[src/rtl/ripple_pkg.sv]
// ripple_pkg
// Shared constants, types and helpers for the ripple-counter sampling logic.
// RIPPLE_WIDTH          : number of ripple-counter bits sampled
// STABLE_CYCLES_DEFAULT : identical synchronized samples needed to accept a value
// CNT_W                 : width of the stability counter (covers 1..15)
// ripple_count_t        : one sampled counter value
// next_count            : successor of a count, wrapping modulo 2^RIPPLE_WIDTH
package ripple_pkg;

  localparam int RIPPLE_WIDTH          = 3;
  localparam int STABLE_CYCLES_DEFAULT = 2;
  localparam int CNT_W                 = 4;

  typedef logic [RIPPLE_WIDTH-1:0] ripple_count_t;

  // SETTLE while the stability counter is below its target, LOCKED once reached.
  typedef enum logic {
    SETTLE = 1'b0,
    LOCKED = 1'b1
  } track_state_e;

  function automatic ripple_count_t next_count(input ripple_count_t value);
    return value + ripple_count_t'(1);
  endfunction

endpackage

[src/rtl/bit_sync2.sv]
// bit_sync2
// Two-flop synchronizer for a bus of independent asynchronous bits. Each bit is
// synchronized on its own; no cross-bit coherency is implied, the downstream
// stability filter takes care of that.
// Ports:
//   clk_i   : destination clock
//   rst_n_i : asynchronous active-low reset, both stages clear to 0
//   d_i     : asynchronous input bits
//   q_o     : synchronized bits (second flop stage)
module bit_sync2 #(
  parameter int W = 1
) (
  input  logic         clk_i,
  input  logic         rst_n_i,
  input  logic [W-1:0] d_i,
  output logic [W-1:0] q_o
);

  logic [W-1:0] meta_q;
  logic [W-1:0] sync_q;

  // First stage may go metastable; the second stage gives it a full cycle to resolve.
  always_ff @(posedge clk_i or negedge rst_n_i) begin
    if (!rst_n_i) begin
      meta_q <= '0;
      sync_q <= '0;
    end else begin
      meta_q <= d_i;
      sync_q <= meta_q;
    end
  end

  assign q_o = sync_q;

endmodule

[src/rtl/ripple_sampler.sv]
// ripple_sampler
// Brings the asynchronous outputs of a ripple counter into the clk_i domain:
// synchronizes every bit, waits until the synchronized value has been steady for
// STABLE_CYCLES samples, and then publishes it as a clean registered count along
// with one-cycle pulses for change, wrap-around and skipped counts.
// Build option: define RIPPLE_SAMPLER_SKIP_CHECK_EN to build the skip detector and
// the sticky error flag. Without it skip_o and err_o are tied to 0 and clr_i is
// ignored; count_o, valid_o and wrap_o behave identically in both builds.
// Ports:
//   clk_i   : system clock, rising edge
//   rst_n_i : asynchronous active-low reset
//   q_in_i  : raw ripple-counter bits, bit 0 = Q0 (LSB), asynchronous to clk_i
//   clr_i   : synchronous clear of err_o
//   count_o : last accepted count
//   valid_o : one-cycle pulse when count_o changes
//   wrap_o  : one-cycle pulse with valid_o on a max -> 0 transition
//   skip_o  : one-cycle pulse with valid_o when the new count is not old+1
//   err_o   : sticky flag set by skip_o
module ripple_sampler
  import ripple_pkg::*;
#(
  parameter int WIDTH         = RIPPLE_WIDTH,
  parameter int STABLE_CYCLES = STABLE_CYCLES_DEFAULT
) (
  input  logic             clk_i,
  input  logic             rst_n_i,
  input  logic [WIDTH-1:0] q_in_i,
  input  logic             clr_i,
  output logic [WIDTH-1:0] count_o,
  output logic             valid_o,
  output logic             wrap_o,
  output logic             skip_o,
  output logic             err_o
);

  localparam logic [CNT_W-1:0] STABLE_C = CNT_W'(STABLE_CYCLES);
  localparam logic [CNT_W-1:0] CNT_ONE  = CNT_W'(1);
  localparam logic [WIDTH-1:0] CNT_MAX  = {WIDTH{1'b1}};
  localparam logic [WIDTH-1:0] STEP     = WIDTH'(1);

  logic [WIDTH-1:0] syncVal;
  logic [WIDTH-1:0] cand_q, cand_d;
  logic [CNT_W-1:0] cnt_q, cnt_d;
  logic [WIDTH-1:0] count_q, count_d;
  logic             valid_q, valid_d;
  logic             wrap_q, wrap_d;
  logic             acceptEvt;
  logic             acceptNew;
  logic [WIDTH-1:0] expectedNext;
  track_state_e     trackState;

  bit_sync2 #(
    .W(WIDTH)
  ) u_sync (
    .clk_i  (clk_i),
    .rst_n_i(rst_n_i),
    .d_i    (q_in_i),
    .q_o    (syncVal)
  );

  assign trackState   = (cnt_q == STABLE_C) ? LOCKED : SETTLE;
  assign expectedNext = count_q + STEP;

  // Stability filter and publish logic. A new synchronized value restarts the
  // count at 1; with STABLE_CYCLES = 1 that restart is already the accept, so the
  // accepted value is always taken from syncVal, which equals the candidate in
  // the normal accept case.
  always_comb begin
    cand_d    = cand_q;
    cnt_d     = cnt_q;
    count_d   = count_q;
    valid_d   = 1'b0;
    wrap_d    = 1'b0;
    acceptEvt = 1'b0;
    acceptNew = 1'b0;

    if (syncVal != cand_q) begin
      cand_d = syncVal;
      cnt_d  = CNT_ONE;
      if (STABLE_C == CNT_ONE) begin
        acceptEvt = 1'b1;
      end
    end else if (trackState == SETTLE) begin
      cnt_d = cnt_q + CNT_ONE;
      if (cnt_q == STABLE_C - CNT_ONE) begin
        acceptEvt = 1'b1;
      end
    end

    // Accepting the value already published (a glitch that came back) is silent.
    if (acceptEvt && (syncVal != count_q)) begin
      acceptNew = 1'b1;
      count_d   = syncVal;
      valid_d   = 1'b1;
      wrap_d    = (count_q == CNT_MAX) && (syncVal == '0);
    end
  end

  // Tracking and output registers; reset leaves the filter LOCKED on zero so an
  // idle counter produces no pulse after reset.
  always_ff @(posedge clk_i or negedge rst_n_i) begin
    if (!rst_n_i) begin
      cand_q  <= '0;
      cnt_q   <= STABLE_C;
      count_q <= '0;
      valid_q <= 1'b0;
      wrap_q  <= 1'b0;
    end else begin
      cand_q  <= cand_d;
      cnt_q   <= cnt_d;
      count_q <= count_d;
      valid_q <= valid_d;
      wrap_q  <= wrap_d;
    end
  end

  assign count_o = count_q;
  assign valid_o = valid_q;
  assign wrap_o  = wrap_q;

`ifdef RIPPLE_SAMPLER_SKIP_CHECK_EN
  logic skip_q, skip_d;
  logic err_q, err_d;

  // A skip sets err in the same edge it is reported, and outranks a simultaneous clear.
  always_comb begin
    skip_d = acceptNew && (syncVal != expectedNext);
    err_d  = skip_d | (err_q & ~clr_i);
  end

  always_ff @(posedge clk_i or negedge rst_n_i) begin
    if (!rst_n_i) begin
      skip_q <= 1'b0;
      err_q  <= 1'b0;
    end else begin
      skip_q <= skip_d;
      err_q  <= err_d;
    end
  end

  assign skip_o = skip_q;
  assign err_o  = err_q;
`else
  logic unused_skip_inputs;
  assign unused_skip_inputs = clr_i ^ acceptNew ^ (^expectedNext);
  assign skip_o = 1'b0;
  assign err_o  = 1'b0;
`endif

endmodule

[config.mk]
export PLATFORM = ihp-sg13g2
export DESIGN_NAME = ripple_sampler
export DESIGN_NICKNAME = d
export VERILOG_FILES = /design/src/rtl/ripple_pkg.sv /design/src/rtl/bit_sync2.sv /design/src/rtl/ripple_sampler.sv
export SDC_FILE = /design/constraint.sdc
export NUM_CORES = 1
export LEC_CHECK = 0
export BUFFER_PORTS_ARGS = -buffer_cell sg13g2_buf_2
export CORE_AREA = 17 17 80 83
export CTS_CLUSTER_DIAMETER = 80
export DETAILED_ROUTE_END_ITERATION = 8
export DIE_AREA = 0 0 97 100
export PLACE_DENSITY_LB_ADDON = 0.08
export SLEW_MARGIN = 20
export SYNTH_ARGS = -nofsm -noshare
export SYNTH_HDL_FRONTEND = slang
export SYNTH_SLANG_ARGS = --single-unit
[constraint.sdc]
create_clock -name clk_i -period 1.5 [get_ports clk_i]
set_clock_uncertainty 0.15 [all_clocks]
set_input_delay 0.225 -clock clk_i [delete_from_list [all_inputs] [get_ports clk_i]]
set_output_delay 0.225 -clock clk_i [all_outputs]
set_load 0.005 [all_outputs]
# Word level (Yosys, flattened, before mapping)

Cells that the tools add are included.

$add $sub $neg: 1
Multiply operators: 0
Divide/modulo/power cells: 0
Magnitude comparators: 0
Equal/unequal tests: 6
Shift-type cells: 0
Mux-type cells: 8
Bitwise operators: 0
Reduce and logical (&&, ||, !) cells: 3

Operators by type and width:

| kind                | number |
|---|---|
| $mux 4              | 2 |
| $mux 1              | 6 |
| $ne 3x3->1          | 2 |
| $add 4x1->4 const B | 1 |
| $eq 4x1->1 const B  | 1 |
| $eq 4x2->1 const B  | 1 |
| $eq 3x3->1 const B  | 1 |
| $logic_not 3->1     | 1 |
| $logic_and 1x1->1   | 2 |
| $ne 2x1->1 const B  | 1 |

Register bits after elaboration: 18
Latch bits: 0
Bits in writable memories: 0
ROM bits: 0
Bits of input ports: 6
Word-level logic and storage cells: 25
Memories kept: 0

# Logic depth before layout (Yosys ltp)

Gate-level depths: netlist of run 1.

Word-level depth: 6
Mapped depth: 4

# Modules after synthesis

Synthesis of run 1 repeated with hierarchy kept, for this count alone.

Cells, all modules: 51
Area total of the unflattened synthesis: 1255.6 sq um

Modules (own cells, without submodules):

| module         | times used | cells each | area an instance (sq um) |
|---|---|---|---|
| ripple_sampler | 1          | 45         | 961.6 |
| bit_sync2      | 1          | 6          | 293.9 |

# Worst setup path before layout of run 1

No wires, ideal clock.

Path kind: register to register
Start point: reg u_sync.sync_q[2], in the netlist u_sync.q_o[2]
End point: reg count_q[1], in the netlist count_o[1]
Library setup time: 0.118 ns
Data arrival time: 0.918 ns
Slack: 0.313 ns
Cell stages (with the launch flop): 5
Path buffers: 0
Path through: dfrbpq_1 > xor2_1 > nor3_2 > nand4_1 > mux2_1

Longest elaborated chain between the ends: 3

Ends and longest elaborated chain:

| item                     | line                  | text |
|---|---|---|
| start: declaration       | bit_sync2.sv:20       | `logic [W-1:0] sync_q;` |
| start signal: assignment | bit_sync2.sv:29       | `sync_q <= meta_q;` |
| $ne 3x3->1               | ripple_sampler.sv:77  | `if (syncVal != cand_q) begin` |
| $mux 1                   | ripple_sampler.sv:77  |  |
| $logic_and 1x1->1 (*)    | ripple_sampler.sv:91  | `if (acceptEvt && (syncVal != count_q)) begin` |
| end signal: assignment   | ripple_sampler.sv:111 | `count_q <= count_d;` |
| end: declaration         | ripple_sampler.sv:44  | `logic [WIDTH-1:0] count_q, count_d;` |

Every way passes the cells marked *; elsewhere a longest branch is shown, timed or not.
A chain may end at the register's enable or synchronous reset.

# Worst setup path in the final report of run 1

Start point: reg u_sync.sync_q[2], in the netlist u_sync.q_o[2]
End point: reg count_q[2], in the netlist count_o[2]

Longest elaborated chain between the ends: 3

Ends and longest elaborated chain:

| item              | line |
|---|---|
| $ne 3x3->1        | ripple_sampler.sv:77 |
| $mux 1            | ripple_sampler.sv:77 |
| $logic_and 1x1->1 | ripple_sampler.sv:91 |

Parallel ways exist; a longest one is shown, timed or not.

==> run summary, run 1 <==
Die Width - 97 um
CTS Buf Count - 5
Clock H-tree levels - 2
RSZ-0062 raised after global routing - no
Max-Cap Viols - 0
Io pins - 13
Arrival time of the worst setup path - 1100 ps
First-pass GRT wire length - 2570 um
Ant. Diodes - 0
Leakage power - 0.153 uW
WS Path Type - reg -> reg
Psw - 174 uW
Core area - 3770 um2
Grt total ovfl - 0
Peak supply drop - 2.08 mV
Initial antenna violation count - 0
Count of different cell masters after synthesis - 17
Setup crit start - u_sync.q_o[2]
Final Hold Fails - 0
Via count - 379
Metal2 wire length - 797 um
Metal4 WL - 0 um
Worst Path Required - 1420 ps
Mapped Area - 1260 um2
Mean post-synth cell area - 24.3 um2
First-pass iteration count of the detailed router - 2
Total track usage - 0.0269
DRC - 0
Synth area leader - dfrbpq_1
# nets final - 77
Max Freq - 0.850 GHz
Syn Inst Count - 52
Max-fanout violation count - 0
Wire length per cell - 22.4 um
Hold crit path type - reg -> reg
Worst-Skew Late Latency - 180 ps
Synth top area cells - dfrbpq_1 (70%), xor2_1 (8.0%), mux2_1 (4.3%)
Synthesized flop and latch total - 18
N_taps - 0
Reg power frac - 0.721
Max-slew headroom - 0.908
Root buffer cell - buf_2
Antenna viol nets, final - 0
Post-synthesis sequential area ratio - 0.697
Final Max Tran Viols - 0
Pint - 835 uW
Crit Path Max Fanout - 5
Die area - 9700 um2
Clk sink count - 18
Dpl hpwl - 1130 um
Area growth from synthesis to layout - 14.2%
Worst flop-to-flop path startpoint - u_sync.q_o[2]
FP Rows - 16
Power density over the cells - 698 nW/um2
Starting Density - 0.335
Period utilisation layout - 0.784
Switching Share - 0.172
Metal3 WL post-DR - 796 um
Iteration-0 DRC Markers - 11
Worst-Margin Slew - 232 ps
CTS Buffer Depth - 2
Most frequent cell after synthesis - dfrbpq_1
Yosys Warn Count - 1
Status - complete, no violations
WL final - 1590 um
Die height - 100 um
Final min period - 1180 ps
Via/cell ratio - 5.34
Share of cells above drive strength 1 - 0.211
Post-Route Utilization - 0.383
Clock Power Share - 0.173
Most frequent cells after synthesis - dfrbpq_1 (18), xor2_1 (7), buf_1 (4)
Clock tree from TritonCTS - built
Crit path launch type - flip-flop
IO Port Bufs - 9
# fillers - 233
Post-route setup TNS - 0 ps
Pin count of the biggest net entering global routing - 9
HP Start - u_sync.meta_q[1]
Primary FF master, synth - dfrbpq_1
Post-synth top area share - 0.697
Gate power share - 0.106
Vias in the first global route - 429
Clock transition at the registers of the reported paths - 60 ps
Setup Viol. Count Final - 0
GP Congestion - 0.489
Worst setup EP type - flip-flop
==> cell usage in the layout (no fill, tap or decap) <==
cell	synthesis	layout
nand4_1	2	2
nand3b_1	1	1
and2_1	2	2
buf_1	4	4
mux2_1	3	3
buf_2	0	14
tielo	1	2
dfrbpq_1	18	18
nand2_1	1	1
dlygate4sd3_1	0	3
inv_1	0	2
nor3_1	3	3
nand2b_1	1	1
nor3_2	1	1
o21ai_1	1	1
nor2_1	3	3
xnor2_1	1	1
nor2b_1	2	2
xor2_1	7	7
==> area by class of cell <==
type	count	area, um2	area share
Multi-Input combinational cell	28	332	0.230
Sequential cell	18	882	0.611
Clock buffer	5	45.4	0.0314
Clock inverter	2	10.9	0.00754
Tie cell	2	14.5	0.0101
Timing Repair Buffer	16	160	0.111
==> logic make-up (layout without fill, tap and decap cells) <==
| group | after synthesis | after routing | share of synthesized area |
|---|---|---|---|
| buffers and inverters | 5 | 23 | 0.0344 |
| other | 1 | 2 | 0.00574 |
| multiplexers | 3 | 3 | 0.0430 |
| AND/OR/NAND/NOR | 16 | 16 | 0.121 |
| XOR/XNOR | 8 | 8 | 0.0918 |
| AO/OA/AOI/OAI | 1 | 1 | 0.00717 |
| flip-flops | 18 | 18 | 0.697 |
==> through the flow <==
stage	power, uW	setup WS (ps)	instances	hold WS (ps)	area, um2
2_1_floorplan	792	313	53	33.6	1270
4_1_cts	1020	305	71	45.7	1440
3_5_place_dp	840	326	61	34.2	1340
5_1_grt	1050	229	71	51.7	1440
3_3_place_gp	842	316	61	34.3	1340
6_report	1010	323	71	42.8	1440
==> routing by layer <==
layer | global-route usage | vias to the layer above | part of all wire
Metal5 | 0 | - | 0
Metal4 | 0 | 0 | 0
Metal3 | 0.0486 | 0 | 0.50
Metal2 | 0.0602 | 163 | 0.50
Metal1 | - | 216 | -
==> worst paths after layout <==
| check | endpoint | slack, ps | cells past startpoint |
|---|---|---|---|
| max in group asynchronous | u_sync.meta_q[2] | 780 | 2 |
| setup / recovery | count_o[2] | 320 | 5 |
| hold / removal | u_sync.q_o[1] | 40 | 0 |
| min in group asynchronous | u_sync.q_o[0] | 120 | 1 |
| setup reg to reg | count_o[2] | 320 | 5 |
| hold reg to reg | u_sync.q_o[1] | 40 | 0 |
==> worst max-delay path: stages, from the launching register on <==
cell and delay, ps:
dfrbpq_1 230, xor2_1 130, nor3_2 110, nand4_1 140, buf_1 150, mux2_1 160
==> repair_timing <==
item                      CTS  global route
setup buffers               0             0
resized for setup           0             0
hold endpoints to repair    3             0
hold buffers                3             0
==> sequential cells by signal, summed over array words and instances (netlist names) <==
signal         flops
cand_q             3
cnt_q              4
count_o            3
u_sync.meta_q      3
u_sync.q_o         3
valid_o            1
wrap_o             1
==> power groups by stage <==
stage                     Clock, uW  Combinational, uW  Sequential, uW
after CTS                       181                109             728
after detailed placement          0                103             737
after floorplan                   0               60.9             731
after global routing            202                120             733
after global placement            0                105             736
final                           175                107             727
(Power assumes the default switching activity.)
==> run 2, diff against run 1 <==
- clock period: 1.5 -> 1 ns (I/O delays scaled with it)
==> run 2 against run 1 <==
Effect of this change:
- critical endpoint unchanged
- the flow now finishes with violations (negative setup slack)
- register-to-register slack worse by 370 ps
- critical path type unchanged
- wire length decreased by 0.13%
- largest power group unchanged
- critical path depth is the same
- clock-buffer cell count increased by 1
==> run summary, run 2 (same netlist as run 1, synthesis figures left out) <==
Total track usage - 0.0287
Pin count of the biggest net entering global routing - 9
CTS Buf Count - 5
Peak supply drop - 3.89 mV
Wire length per cell - 21.2 um
Period utilisation layout - 1.04
GRT busiest layer - Metal2
Slowest-stage cell, CP - dfrbpq_2
Clock Power Share - 0.180
Antenna viol nets, final - 0
Via count - 376
Worst Path Required - 920 ps
Crit path launch type - flip-flop
Final Max Tran Viols - 0
Vias in the first global route - 407
CP cell instances - xor2_1, nor3_2, nand4_1, buf_4, mux2_1
Leakage power - 0.150 uW
Core area - 3770 um2
Area growth from synthesis to layout - 17.9%
N_taps - 0
Largest Register - cnt_q
Crit Path Max Fanout - 5
Max-slew headroom - 0.946
Post-route setup TNS - -116 ps
Grt Metal2 use - 0.0709
CTS Buffer Depth - 2
Die area - 9700 um2
WL final - 1590 um
WS Path Type - reg -> reg
Via/cell ratio - 5.01
Largest register FFs - 4
Clock transition at the registers of the reported paths - 60 ps
Final Hold Fails - 0
Arrival time of the worst setup path - 970 ps
HP Start - u_sync.meta_q[2]
First-pass GRT wire length - 2560 um
Clock tree from TritonCTS - built
Io pins - 13
Share of cells above drive strength 1 - 0.253
RSZ-0062 raised after global routing - yes
FP Rows - 16
Max-Cap Viols - 0
Status - complete, but fails checks
Clock H-tree levels - 2
Psw - 264 uW
Worst-Skew Late Latency - 190 ps
Metal3 Use GR - 0.0475
Placed cell count - 64
Gate power share - 0.111
Clk sink count - 18
Power density over the cells - 1030 nW/um2
Initial antenna violation count - 0
Commonest non-fill, non-tap cell in the layout - dfrbpq_1
Pint - 1270 uW
Post-Layout Cell Count - 75
Worst setup EP type - flip-flop
Setup crit start - u_sync.q_o[0]
Max Freq - 0.960 GHz
Max-fanout violation count - 0
Dpl hpwl - 1200 um
Failing checks - negative setup slack
Worst-Margin Slew - 136 ps
# nets final - 80
Worst path max stage delay - 190 ps
Grt total ovfl - 0
Die Width - 97 um
First-pass iteration count of the detailed router - 2
Worst flop-to-flop path startpoint - u_sync.q_o[0]
IO Port Bufs - 9
Setup Viol. Count Final - 4
Commonest cells after routing, fill and taps aside - dfrbpq_1 (16), buf_2 (14), xor2_1 (7)
Reg power frac - 0.709
Switching Share - 0.172
Starting Density - 0.335
Ant. Diodes - 0
Root buffer cell - buf_2
Final min period - 1040 ps
Post-Route Utilization - 0.395
Die height - 100 um
Iteration-0 DRC Markers - 12
Final WS setup - -42.0 ps
Hold crit path type - reg -> reg
GP Congestion - 0.480
DRC - 0
Metal4 usage - 0
==> run 2: changes by cell type in the layout (fill, tap and decap cells not counted), sizes merged <==
cell	previous run	this run
buf	18	22
==> run 2: area by class of cell <==
class                      instances  area [um2]
timing repair buffer              19         196
clock inverter                     2        10.9
clock buffer                       6        52.6
sequential                        18         885
fill                             237        2280
tie                                2        14.5
multi-input combinational         28         332
==> run 2: critical path, delay by kind of cell (launching register included) <==
| family | cells | cell delay [ps] |
|---|---|---|
| multiplexers | 1 | 140 |
| buffers and inverters | 1 | 120 |
| flip-flops | 1 | 190 |
| AND/OR/NAND/NOR | 2 | 220 |
| XOR/XNOR | 1 | 100 |
==> run 2: metal layers <==
| metal | part of all wire | wire [um] | vias to the layer above |
|---|---|---|---|
| Metal1 | - | - | 223 |
| Metal2 | 0.53 | 836 | 153 |
| Metal3 | 0.47 | 755 | 0 |
| Metal4 | 0 | 0 | 0 |
| Metal5 | 0 | 0 | - |
==> run 2: path summary, 6_finish.rpt <==
kind | slack [ps] | endpoint | depth (start not counted)
worst max-delay path | -40 | count_o[2] | 5
worst min-delay path | 40 | u_sync.q_o[2] | 0
worst max register to register | -40 | count_o[2] | 5
worst min register to register | 40 | u_sync.q_o[2] | 0
max in group asynchronous | 440 | u_sync.meta_q[1] | 2
min in group asynchronous | 50 | u_sync.q_o[2] | 1
==> run 2: what timing repair did <==
action,CTS,global route
setup buffers,1,0
hold buffers,3,0
pin swaps,0,0
cloned,0,0
endpoints found under the hold margin,3,0
gates resized for setup,0,0
endpoints found under the setup margin,4,6
==> run 2: power groups by stage <==
stage / sequential (uW) / clock [uW] / combinational (uW)
3_5_place_dp: 1100 / 0 / 167
2_1_floorplan: 1100 / 0 / 91.2
4_1_cts: 1090 / 291 / 177
3_3_place_gp: 1100 / 0 / 169
6_report: 1090 / 277 / 170
5_1_grt: 1090 / 329 / 187
==> run 2: per-stage QoR <==
stage / hold WS, ps / total power (uW) / setup slack [ps] / instance area, um2
after global routing: 27.5 / 1610 / -93.8 / 1490
final: 40.7 / 1530 / -42.0 / 1490
after CTS: 40.7 / 1550 / -57.2 / 1500
after global placement: 34.9 / 1270 / -34.9 / 1380
after floorplan: 32.2 / 1190 / -145 / 1280
after detailed placement: 34.1 / 1270 / -36.1 / 1380
